--- src/rtl/fpmul_issue_arb_if.sv ---
// ---------------------------------------------------------------------------
// fpmul_issue_arb_if
//   Bundle of every non-clock/reset signal of fpmul_issue_arb.
//
//   Request side (one lane per requester):
//     req_valid/req_ready : per-requester handshake
//     req_a/req_b/req_rm  : operands and rounding mode
//     req_tag             : destination tag carried to the response
//     flush               : kill everything in flight and this cycle's issue
//   Multiplier side:
//     mul_en, mul_clear[1]=stage0 / [0]=stage1, mul_a, mul_b, mul_rm
//   Response side:
//     rsp_valid/rsp_ready, rsp_id, rsp_tag
//   Status:
//     busy    : any stage holds a valid operation
//     dbg_ptr : current round-robin pointer
//
//   Handshake rule for both req and rsp: a transfer happens on a rising
//   clock edge where valid and ready are both high. Valid never waits for
//   ready. Ready may look at valid, but ready never depends on ready.
//
//   Modport slave is the arbiter. Modport master is the requesters and the
//   response consumer.
// ---------------------------------------------------------------------------
interface fpmul_issue_arb_if #(
    parameter int NUM_REQ = 2,
    parameter int TAG_W   = 5
);
    localparam int ID_W = (NUM_REQ > 1) ? $clog2(NUM_REQ) : 1;

    logic [NUM_REQ-1:0]            req_valid;
    logic [NUM_REQ-1:0]            req_ready;
    logic [NUM_REQ-1:0][31:0]      req_a;
    logic [NUM_REQ-1:0][31:0]      req_b;
    logic [NUM_REQ-1:0][2:0]       req_rm;
    logic [NUM_REQ-1:0][TAG_W-1:0] req_tag;
    logic                          flush;

    logic                          mul_en;
    logic [1:0]                    mul_clear;
    logic [31:0]                   mul_a;
    logic [31:0]                   mul_b;
    logic [2:0]                    mul_rm;

    logic                          rsp_valid;
    logic                          rsp_ready;
    logic [ID_W-1:0]               rsp_id;
    logic [TAG_W-1:0]              rsp_tag;

    logic                          busy;
    logic [ID_W-1:0]               dbg_ptr;

    modport slave (
        input  req_valid, req_a, req_b, req_rm, req_tag, flush, rsp_ready,
        output req_ready, mul_en, mul_clear, mul_a, mul_b, mul_rm,
        output rsp_valid, rsp_id, rsp_tag, busy, dbg_ptr
    );

    modport master (
        output req_valid, req_a, req_b, req_rm, req_tag, flush, rsp_ready,
        input  req_ready, mul_en, mul_clear, mul_a, mul_b, mul_rm,
        input  rsp_valid, rsp_id, rsp_tag, busy, dbg_ptr
    );
endinterface

--- src/rtl/fpmul_issue_arb.sv ---
// ---------------------------------------------------------------------------
// fpmul_issue_arb
//   Round-robin issue arbiter for a two-stage pipelined FP multiplier that
//   is shared by NUM_REQ requesters. The block tracks {valid, id, tag} for
//   each multiplier stage, so every result leaves with the id of the
//   requester that issued it and that requester's tag.
//
//   Ports:
//     clk : rising-edge clock
//     rst : synchronous, active-high reset
//     bus : fpmul_issue_arb_if.slave (request, multiplier, response and
//           status signals; see the interface header)
//
//   Pipeline: stage 0 is the operand register and stage 1 is the output
//   register. When the output is valid and not taken, both stages and their
//   metadata stall together. An advance edge without an issue loads a
//   bubble into stage 0. Flush clears both stages and takes priority over
//   stall and issue. Flush leaves the round-robin pointer where it is.
// ---------------------------------------------------------------------------
module fpmul_issue_arb #(
    parameter int NUM_REQ = 2,
    parameter int TAG_W   = 5
) (
    input  logic                clk,
    input  logic                rst,
    fpmul_issue_arb_if.slave    bus
);
    localparam int ID_W = (NUM_REQ > 1) ? $clog2(NUM_REQ) : 1;

    // Stage metadata, mirrors the multiplier registers
    logic             v0, v1;
    logic [ID_W-1:0]  id0, id1;
    logic [TAG_W-1:0] tag0, tag1;
    logic [ID_W-1:0]  ptr;

    logic             mul_en;
    logic             gnt_found;
    logic [ID_W-1:0]  gnt_id;
    logic             transfer;
    int               idx;
    logic [ID_W-1:0]  cand;

    // Stall only when a finished result is held. Reset always advances.
    assign mul_en = rst || !(v1 && !bus.rsp_ready);

    // First valid requester at or after the pointer, wrapping modulo NUM_REQ.
    // This depends only on req_valid and the pointer, never on req_ready.
    always_comb begin
        gnt_found = 1'b0;
        gnt_id    = '0;
        idx       = 0;
        cand      = '0;
        for (int k = 0; k < NUM_REQ; k++) begin
            idx = int'(ptr) + k;
            if (idx >= NUM_REQ) begin
                idx = idx - NUM_REQ;
            end
            cand = ID_W'(idx);
            if (!gnt_found && bus.req_valid[cand]) begin
                gnt_found = 1'b1;
                gnt_id    = cand;
            end
        end
    end

    assign transfer = gnt_found && mul_en && !bus.flush && !rst;

    always_comb begin
        bus.req_ready = '0;
        for (int i = 0; i < NUM_REQ; i++) begin
            bus.req_ready[i] = transfer && (gnt_id == ID_W'(i));
        end
    end

    // Operands come from the granted lane. They are zero when nothing is issued.
    always_comb begin
        bus.mul_a  = '0;
        bus.mul_b  = '0;
        bus.mul_rm = '0;
        if (transfer) begin
            bus.mul_a  = bus.req_a[gnt_id];
            bus.mul_b  = bus.req_b[gnt_id];
            bus.mul_rm = bus.req_rm[gnt_id];
        end
    end

    // Reset or flush clears both stages. An advance edge without an issue
    // clears stage 0 so the multiplier carries a bubble.
    always_comb begin
        bus.mul_clear = 2'b00;
        if (rst || bus.flush) begin
            bus.mul_clear = 2'b11;
        end else if (mul_en && !transfer) begin
            bus.mul_clear = 2'b10;
        end
    end

    always_ff @(posedge clk) begin
        if (rst) begin
            v0   <= 1'b0;
            v1   <= 1'b0;
            id0  <= '0;
            id1  <= '0;
            tag0 <= '0;
            tag1 <= '0;
            ptr  <= '0;
        end else if (bus.flush) begin
            v0 <= 1'b0;
            v1 <= 1'b0;
        end else if (mul_en) begin
            v0   <= transfer;
            id0  <= gnt_id;
            tag0 <= transfer ? bus.req_tag[gnt_id] : '0;
            v1   <= v0;
            id1  <= id0;
            tag1 <= tag0;
            if (transfer) begin
                ptr <= (gnt_id == ID_W'(NUM_REQ - 1)) ? '0 : gnt_id + 1'b1;
            end
        end
    end

    assign bus.mul_en    = mul_en;
    assign bus.rsp_valid = v1;
    assign bus.rsp_id    = id1;
    assign bus.rsp_tag   = tag1;
    assign bus.busy      = v0 | v1;
    assign bus.dbg_ptr   = ptr;
endmodule

--- src/flat_wrapper.sv ---
// flat-port wrapper written by rule: the top's interface ports become plain ports
module fpmul_issue_arb_flat 
#(
    parameter int NUM_REQ = 2,
    parameter int TAG_W   = 5
)
  (clk, rst, bus_req_valid, bus_req_a, bus_req_b, bus_req_rm, bus_req_tag, bus_flush, bus_rsp_ready, bus_req_ready, bus_mul_en, bus_mul_clear, bus_mul_a, bus_mul_b, bus_mul_rm, bus_rsp_valid, bus_rsp_id, bus_rsp_tag, bus_busy, bus_dbg_ptr);
  fpmul_issue_arb_if #(.NUM_REQ(NUM_REQ), .TAG_W(TAG_W)) bus_i ();
  input  logic clk;
  input  logic rst;
  input wire logic [$bits(bus_i.req_valid)-1:0] bus_req_valid;
  input wire logic [$bits(bus_i.req_a)-1:0] bus_req_a;
  input wire logic [$bits(bus_i.req_b)-1:0] bus_req_b;
  input wire logic [$bits(bus_i.req_rm)-1:0] bus_req_rm;
  input wire logic [$bits(bus_i.req_tag)-1:0] bus_req_tag;
  input wire logic [$bits(bus_i.flush)-1:0] bus_flush;
  input wire logic [$bits(bus_i.rsp_ready)-1:0] bus_rsp_ready;
  output wire logic [$bits(bus_i.req_ready)-1:0] bus_req_ready;
  output wire logic [$bits(bus_i.mul_en)-1:0] bus_mul_en;
  output wire logic [$bits(bus_i.mul_clear)-1:0] bus_mul_clear;
  output wire logic [$bits(bus_i.mul_a)-1:0] bus_mul_a;
  output wire logic [$bits(bus_i.mul_b)-1:0] bus_mul_b;
  output wire logic [$bits(bus_i.mul_rm)-1:0] bus_mul_rm;
  output wire logic [$bits(bus_i.rsp_valid)-1:0] bus_rsp_valid;
  output wire logic [$bits(bus_i.rsp_id)-1:0] bus_rsp_id;
  output wire logic [$bits(bus_i.rsp_tag)-1:0] bus_rsp_tag;
  output wire logic [$bits(bus_i.busy)-1:0] bus_busy;
  output wire logic [$bits(bus_i.dbg_ptr)-1:0] bus_dbg_ptr;
  assign bus_i.req_valid = bus_req_valid;
  assign bus_i.req_a = bus_req_a;
  assign bus_i.req_b = bus_req_b;
  assign bus_i.req_rm = bus_req_rm;
  assign bus_i.req_tag = bus_req_tag;
  assign bus_i.flush = bus_flush;
  assign bus_i.rsp_ready = bus_rsp_ready;
  assign bus_req_ready = bus_i.req_ready;
  assign bus_mul_en = bus_i.mul_en;
  assign bus_mul_clear = bus_i.mul_clear;
  assign bus_mul_a = bus_i.mul_a;
  assign bus_mul_b = bus_i.mul_b;
  assign bus_mul_rm = bus_i.mul_rm;
  assign bus_rsp_valid = bus_i.rsp_valid;
  assign bus_rsp_id = bus_i.rsp_id;
  assign bus_rsp_tag = bus_i.rsp_tag;
  assign bus_busy = bus_i.busy;
  assign bus_dbg_ptr = bus_i.dbg_ptr;
  fpmul_issue_arb #(.NUM_REQ(NUM_REQ), .TAG_W(TAG_W)) u_core (.clk(clk), .rst(rst), .bus(bus_i));
endmodule
--- config.mk ---
export PLATFORM = ihp-sg13g2
export DESIGN_NAME = fpmul_issue_arb_flat
export DESIGN_NICKNAME = d
export VERILOG_FILES = /design/src/rtl/fpmul_issue_arb_if.sv /design/src/rtl/fpmul_issue_arb.sv /design/src/flat_wrapper.sv
export SDC_FILE = /design/constraint.sdc
export NUM_CORES = 1
export LEC_CHECK = 0
export ABC_CLOCK_PERIOD_IN_PS = 2000
export BUFFER_PORTS_ARGS = -buffer_cell sg13g2_buf_2
export CORE_ASPECT_RATIO = 1.1
export CORE_MARGIN = 20
export CORE_UTILIZATION = 41
export CTS_BUF_LIST = sg13g2_buf_8
export CTS_CLUSTER_DIAMETER = 150
export DETAILED_ROUTE_END_ITERATION = 7
export GPL_TIMING_DRIVEN = 1
export PLACE_DENSITY = 0.92
export SYNTH_ARGS = -nofsm -noshare
export SYNTH_HDL_FRONTEND = slang
export SYNTH_SLANG_ARGS = --single-unit
--- constraint.sdc ---
create_clock -name clk -period 2 [get_ports clk]
set_clock_uncertainty 0.15 [all_clocks]
set_input_delay 0.4 -clock clk [delete_from_list [all_inputs] [get_ports clk]]
set_output_delay 0.4 -clock clk [all_outputs]
set_load 0.01 [all_outputs]
==> flow_summary.toml, run 1 <==
[worst_setup_path]
required_ns = 1.45
crit_arrival_ns = 1.34
cp_max_fo = 8
start_kind = "input pin"
worstSetupEndpointType = "output port"
reg2reg_depth = 7
crit_type = "in2out"
r2r_setup_slack_ns = 0.50

[placement]
dp_hpwl_mm = 13.02
port-buffer-count = 230
place.gp.congestion = 0.6645
post-place-ws_ns = 0.04652

[timing]
finalHoldViolCount = 0
drv_fanout = 0
worst_slew_pin_slew_ns = 0.4004
finalMaxSlewViolations = 0
layout_setup_ws_ns = 0.1109
rsz0062_at_grt = "no"
fmax_mhz = 529.4
setup_viol = 0
period_minus_slack_ns = 1.889
fin_crit_sh_pct = 94.45
maxSlewHeadroom_pct = 84.03
setup_tns_ns = 0

[global_routing]
grt_overflow = 0
grt_max_degree = 9
grt_pass1_vias = 2848
antenna_found_initial = 0
grt_pass1_wl_mm = 21.16
grt.total_usage_pct = 11.79

[floorplanning]
fp.dieH_um = 132.6
num_rows = 23
die_w_um = 124.2
initial_core_util_pct = 43.80
taps = 0
core_area_um2 = 7303
ios = 231
die-area_um2 = 16480

[routing]
ant_nets = 0
drtIter0Drc = 222
viasPerCell = 5.161
wl_mm = 14.64
first_pass_iters = 4
vias = 2952
wl_per_cell_um = 25.60
drc_errors = 0

[finish]
fill_cells = 386
area_delta_synth_final_pct = 74.82
diodes = 0
drive_above_1_share_pct = 42.66
nets = 723

[clock_network]
root_buffer = "buf_8"
htreeDepth = 2
cts.reportedPaths.clkPinSlew_ns = 0.02
clkSinkCount = 15
cts_tree = "done"
cts_buffers = 5
insertion_delay_ns = 0.14
cts_max_path_buffers = 2

[job]
drv_cap = 0

[synthesis]
synth.distinct_cells = 22
syn-cell-area_um2 = 3199
yosysSeqAreaShare_pct = 22.97
netlist_instances = 303
yosysWarnings = 1
ys_ff_latch = 15
synth.avg_cell_area_um2 = 10.56

[power_and_ir_drop]
p_leak_nw = 145.9
cellPowerDensity_nw_per_um2 = 184.1
irDropWorstVdd_uv = 1802

[hold_path]
hold_class = "reg2reg"
whs_path_depth = 2

[status]
status = "completed"
path summary, 6_finish.rpt:
| path | start | end |
|---|---|---|
| worst max-delay path | bus_req_valid[0] | bus_mul_a[20] |
| worst min-delay path | u_core.tag0[1] | u_core.bus.rsp_tag[1] |
| worst max register to register | u_core.bus.dbg_ptr | u_core.tag0[0] |
| worst min register to register | u_core.tag0[1] | u_core.bus.rsp_tag[1] |
sequential cells by signal, summed over array words and instances, names as in the netlist:
register	count
u_core.bus.rsp_id	1
u_core.tag0	5
u_core.bus.rsp_tag	5
u_core.id0	1
u_core.v0	1
u_core.bus.dbg_ptr	1
u_core.bus.rsp_valid	1
where the power goes:
group,internal [W],total [W],switching (W)
Sequential,0.000423,0.000427,0.00000433
Combinational,0.000166,0.000328,0.000163
Clock,0.000185,0.000274,0.0000885
critical path: stages:
cell	delay [ns]
buf_2	0.06
nand2b_1	0.07
and2_1	0.12
buf_2	0.14
buf_1	0.12
buf_1	0.16
nand2_1	0.08
a21oi_1	0.08
buf_2	0.11
cells in the final DEF, fill, tap and decap left out:
master    Yosys  routed
a21o_1        5       5
a21oi_1      77      77
and2_1        6       6
and3_1        1       1
buf_1        10      38
buf_2         2     232
buf_8         2       8
dfrbpq_1     15      15
inv_1         4       5
mux2_1        5       5
nand2_1     150     150
nand2_2       1       1
nand2b_1      1       1
nand2b_2      1       1
nand3_1       2       2
nor2_1        2       2
nor2_2        2       2
nor2b_1       1       1
o21ai_1       3       3
or2_1         2       2
tiehi         1      15
final cells by class:
type	count	area, µm²	share of cell area [%]
Tie cell	15	108.9	1.947
Inverter	4	21.77	0.3894
Clock inverter	1	5.443	0.09734
Timing Repair Buffer	273	2451	43.84
Sequential cell	15	734.8	13.14
Multi-Input combinational cell	259	2152	38.48
Clock buffer	5	117.9	2.109
routing by layer:
layer | vias up | routed length (µm) | track usage, %
Metal5 | - | 0 | 0
Metal2 | 1305 | 7865 | 32.26
Metal1 | 1521 | - | -
Metal4 | 0 | 724 | 0
Metal3 | 126 | 6053 | 16.94
metrics by stage:
step / std cells / power [W] / hold slack [ns] / utilization [%] / instance area (µm²)
final: 572 / 0.001029 / 0.1387 / 76.57 / 5592
after floorplan: 317 / 0.0005760 / 0.1182 / - / 3300
after global routing: 572 / 0.001074 / 0.1570 / 76.57 / 5592
after detailed placement: 566 / 0.0007545 / 0.1320 / 74.86 / 5467
after CTS: 572 / 0.001027 / 0.1362 / 76.55 / 5590
after global placement: 565 / 0.0007430 / 0.1277 / 74.76 / 5460
kinds of logic (layout without fill, tap and decap cells):
| logic type | after synthesis | count (layout) | synth area share [%] |
|---|---|---|---|
| simple gates | 169 | 169 | 39.76 |
| buf+inv | 28 | 283 | 9.529 |
| mux | 5 | 5 | 2.836 |
| compound gates | 85 | 85 | 24.67 |
| flops | 15 | 15 | 22.97 |
| other cells | 1 | 15 | 0.2269 |
cell usage after synthesis (all sizes together):
cell type	count	area [µm²]
buf	24	283.0
nand2b	2	23.59
and3	1	12.70
o21ai	3	27.22
and2	6	54.43
nor2b	1	9.072
nand2	151	1100
nand3	2	18.14
nor2	4	36.29
or2	2	18.14
a21oi	77	698.5
a21o	5	63.50
mux2	5	90.72
dfrbpq	15	734.8
tiehi	1	7.258
inv	4	21.77
what timing repair did:
action                                  4_1_cts  5_1_grt
hold buffers                                  0        0
endpoints found under the setup margin        0        8
setup buffers                                 0        0
gates resized for setup                       0        1
Note: power is estimated with default switching activity, not from simulation.
==> run 2: changes to the inputs <==
CORE_UTILIZATION = 40   (was 41)
CTS_BUF_LIST = sg13g2_buf_16   (was sg13g2_buf_8)
PLACE_DENSITY = 0.9   (was 0.92)
==> flow_summary.toml, run 2 (synthesized netlist as in run 1, its figures left out) <==
[status]
status = "completed"

[clock_network]
clkSinkCount = 15
root_buffer = "buf_16"
cts.reportedPaths.clkPinSlew_ns = 0.02
cts_hold_buf = 0
cts_tree = "done"
cts_resized = 0
htreeDepth = 2
cts_buffers = 5
cts_max_path_buffers = 2
insertion_delay_ns = 0.13
postCtsSetupBuffers = 0

[worst_setup_path]
crit_path_frequent_cell = "buf_2"
crit_arrival_ns = 1.32
crit_type = "in2out"
reg2reg_depth = 6
cp_top_family = "buffers and inverters"
required_ns = 1.45
r2r_setup_slack_ns = 0.61
crit_cells = 8
cp_cell_sequence = "buf_2, nand2b_1, and2_1, buf_2, buf_1, nand2_1, a21oi_1, buf_2"
cp_max_fo = 8
r2r_start = "u_core.bus.dbg_ptr"
slowest_stage = "and2_1"
critPathBufInv = 4
r2r-end = "u_core.tag0[2]"
start_kind = "input pin"
worstSetupEndpointType = "output port"
cp_slowest_stage_delay_ns = 0.18

[routing]
drtIter0Drc = 148
wl_mm = 14.27
ant_nets = 0
vias = 2877
drc_errors = 0
wl_per_cell_um = 24.99
viasPerCell = 5.039
first_pass_iters = 4

[floorplanning]
initial_core_util_pct = 41.50
core_area_um2 = 7708
taps = 0
ios = 231
fp.dieH_um = 133.8
die_w_um = 125.3
die-area_um2 = 16760
num_rows = 24

[timing]
setup_tns_ns = 0
period_minus_slack_ns = 1.873
setup_viol = 0
maxSlewHeadroom_pct = 86.51
fin_crit_sh_pct = 93.66
layout_setup_ws_ns = 0.1268
fmax_mhz = 533.9
rsz0062_at_grt = "no"
finalHoldViolCount = 0
drv_fanout = 0
worst_slew_pin_slew_ns = 0.3383
finalMaxSlewViolations = 0

[placement]
place.gp.congestion = 0.6413
post-place-ws_ns = 0.1514
port-buffer-count = 230
dp_hpwl_mm = 12.59

[power_and_ir_drop]
cellPowerDensity_nw_per_um2 = 216.2
irDropWorstVdd_uv = 1817
p_leak_nw = 173.0

[finish]
area_delta_synth_final_pct = 77.99
diodes = 0
mostFrequentLayoutCells = "buf_2 (241), nand2_1 (150), a21oi_1 (77)"
drive_above_1_share_pct = 44.13
nets = 722
multi_input_area_um2 = 2152
fill_cells = 379
regArea_um2 = 734.8
final_common_cell = "buf_2"

[job]
drv_cap = 0

[global_routing]
grt_pass1_vias = 2804
grt_overflow = 0
antenna_found_initial = 0
grt_pass1_wl_mm = 20.26
grt.total_usage_pct = 11.12
grt_max_degree = 9

[hold_path]
whs_path_depth = 2
hold_class = "reg2reg"
hold_start = "u_core.tag0[3]"
hold_end = "u_core.bus.rsp_tag[3]"
==> run 2: cell types whose count changed in the layout (fill, tap and decap cells not counted), sizes merged <==
cell and change:
buf -1
==> run 2: worst max path at each step <==
stage,from,endpoint,slack (ns)
finish,bus_req_valid[0],bus_mul_b[12],0.13
global route,bus_req_valid[0],bus_mul_b[9],0.05
CTS,bus_req_valid[0],bus_mul_b[9],0.13
detailed placement,bus_req_valid[0],bus_mul_b[9],0.15
global placement,bus_req_valid[0],bus_mul_b[12],0.17
floorplan,bus_req_valid[0],bus_mul_b[25],0.53
==> run 2: metrics by stage <==
step           hold WS [ns]   power, W  instance area, µm²  utilization [%]  instances
2_1_floorplan        0.1182  0.0005760                3300                -        317
3_3_place_gp         0.1262  0.0007412                5461            70.86        565
3_5_place_dp         0.1358  0.0007508                5461            70.86        565
4_1_cts              0.1471   0.001231                5694            73.87        571
5_1_grt              0.1561   0.001279                5694            73.87        571
6_report             0.1467   0.001231                5694            73.87        571
==> run 2: final cells by class <==
cell class	count	area share [%]
clock buffers	5	3.983
clock inverters	1	0.09560
inverters	4	0.3824
multi-input cells	259	37.79
flip-flops and latches	15	12.91
tie cells	15	1.912
repair buffers	272	42.93
==> run 2: metal layers <==
metal	part of all wire, %	wire length (µm)	GRT usage, %
Metal4	2.0	286	0
Metal3	42	5965	16.31
Metal5	0	0	0
Metal2	56	8020	30.02
==> run 2: worst register-to-register path, delay by kind of cell, from the launching register on <==
family	cells	stage delay [ns]
AO/OA/AOI/OAI	1	0.12
buffers and inverters	2	0.30
flip-flops	1	0.20
multiplexers	1	0.20
AND/OR/NAND/NOR	2	0.29
==> run 2: power breakdown <==
| group | switching [W] | internal [W] | total, W |
|---|---|---|---|
| Sequential | 0.00000463 | 0.000424 | 0.000428 |
| Clock | 0.000113 | 0.000364 | 0.000478 |
| Combinational | 0.000159 | 0.000165 | 0.000325 |
| Total | 0.000277 | 0.000953 | 0.00123 |
==> run 3: changes to the inputs <==
BUFFER_PORTS_ARGS = -buffer_cell sg13g2_buf_4   (was -buffer_cell sg13g2_buf_2)
MAX_ROUTING_LAYER = Metal4   (was unset)
==> flow_summary.toml, run 3 (synthesized netlist as in run 1, its figures left out) <==
[status]
status = "completed"

[clock_network]
htreeDepth = 2
cts_hold_buf = 0
cts_buffers = 5
cts_max_path_buffers = 2
cts.reportedPaths.clkPinSlew_ns = 0.02
cts_tree = "done"
clkSinkCount = 15
root_buffer = "buf_16"
insertion_delay_ns = 0.13

[timing]
finalHoldViolCount = 0
timing.hold.ws_ns = 0.1569
rsz0062_at_grt = "no"
finalMaxSlewViolations = 0
fmax_mhz = 517.4
setup_tns_ns = 0
setup_viol = 0
fin_crit_sh_pct = 96.64
drv_fanout = 0
period_minus_slack_ns = 1.933
maxSlewHeadroom_pct = 84.44
worst_slew_pin_slew_ns = 0.3901

[worst_setup_path]
cp_max_fo = 8
start_kind = "input pin"
reg2reg_depth = 4
crit_type = "in2out"
crit_arrival_ns = 1.38
worstSetupEndpointType = "output port"
required_ns = 1.45

[power_and_ir_drop]
p_leak_nw = 137.6
irDropWorstVdd_uv = 1921
cellPowerDensity_nw_per_um2 = 191.2
power_w = 0.001341

[global_routing]
antenna_found_initial = 0
grt_pass1_wl_mm = 24.88
grt_pass1_vias = 3059
grt.total_usage_pct = 19.40
grt_max_degree = 9
grt_overflow = 0

[floorplanning]
taps = 0
die_w_um = 125.3
initial_core_util_pct = 41.50
die-area_um2 = 16760
num_rows = 24
ios = 231
core_area_um2 = 7708
fp.dieH_um = 133.8

[job]
drv_cap = 0

[finish]
diodes = 0
final_common_cell = "buf_4"
post-route-util_pct = 90.98
area_delta_synth_final_pct = 119.2
fill_cells = 239
multi_input_area_um2 = 2154
final_cell_area_um2 = 7013
nets = 728
regArea_um2 = 734.8
mostFrequentLayoutCells = "buf_4 (231), nand2_1 (150), a21oi_1 (77)"
drive_above_1_share_pct = 44.02

[placement]
postPlaceCellArea_um2 = 6779
dp_hpwl_mm = 14.70
port-buffer-count = 230
place.gp.congestion = 0.8436

[routing]
wl_per_cell_um = 29.92
first_pass_iters = 4
vias = 3139
viasPerCell = 5.440
drc_errors = 0
ant_nets = 0
wl_mm = 17.26
drtIter0Drc = 242

[hold_path]
hold_class = "reg2reg"
whs_path_depth = 2
==> run 3: cell types whose count changed in the layout (fill, tap and decap cells not counted) <==
| cell | previous run | this run |
|---|---|---|
| buf_1 | 29 | 34 |
| and2_2 | 0 | 1 |
| and2_1 | 6 | 5 |
| buf_8 | 2 | 3 |
| buf_4 | 0 | 231 |
| buf_2 | 241 | 10 |
==> run 3: what timing repair did <==
action / CTS / global route
setup buffers: 0 / 0
setup endpoints to repair: 0 / 3
resized for setup: 0 / 1
==> run 3: routing by layer <==
layer / up-vias / wire, µm / track usage (%)
Metal3: 170 / 7223 / 19.95
Metal2: 1444 / 9040 / 37.79
Metal1: 1525 / - / -
Metal4: 0 / 997 / 0.2571
Metal5: - / 0 / -
==> run 3: critical path: stages <==
cell      delay [ns]
buf_4           0.06
nand2b_1        0.06
and2_2          0.17
buf_8           0.11
buf_8           0.07
buf_1           0.17
buf_1           0.11
nand2_1         0.05
a21oi_1         0.08
buf_4           0.11
==> run 3: report_power, final <==
part,switching [W],internal [W],total (W)
combinational,0.000178,0.000259,0.000437
sequential,0.00000496,0.000424,0.000429
clock,0.000111,0.000364,0.000475
==> run 3: layout make-up <==
type                       instances  area share, %
clock buffer                       5          3.234
clock inverter                     1        0.07762
inverter                           4         0.3105
multi-input combinational        259          30.71
sequential                        15          10.48
tie                               15          1.552
timing repair buffer             278          53.64
==> run 3: worst paths after layout <==
| path | slack (ns) | endpoint | startpoint |
|---|---|---|---|
| min reg2reg | 0.16 | u_core.bus.rsp_id | u_core.id0 |
| max reg2reg | 0.75 | u_core.bus.rsp_tag[4] | u_core.bus.rsp_valid |
| max | 0.07 | bus_mul_a[27] | bus_req_valid[0] |
| min | 0.16 | u_core.bus.rsp_id | u_core.id0 |
==> run 3: per-stage QoR <==
| step | instances | setup WS [ns] |
|---|---|---|
| 2_1_floorplan | 317 | 0.5305 |
| 3_3_place_gp | 569 | 0.2006 |
| 3_5_place_dp | 571 | 0.05028 |
| 4_1_cts | 577 | 0.03662 |
| 5_1_grt | 577 | 0.003986 |
| 6_report | 577 | 0.06730 |
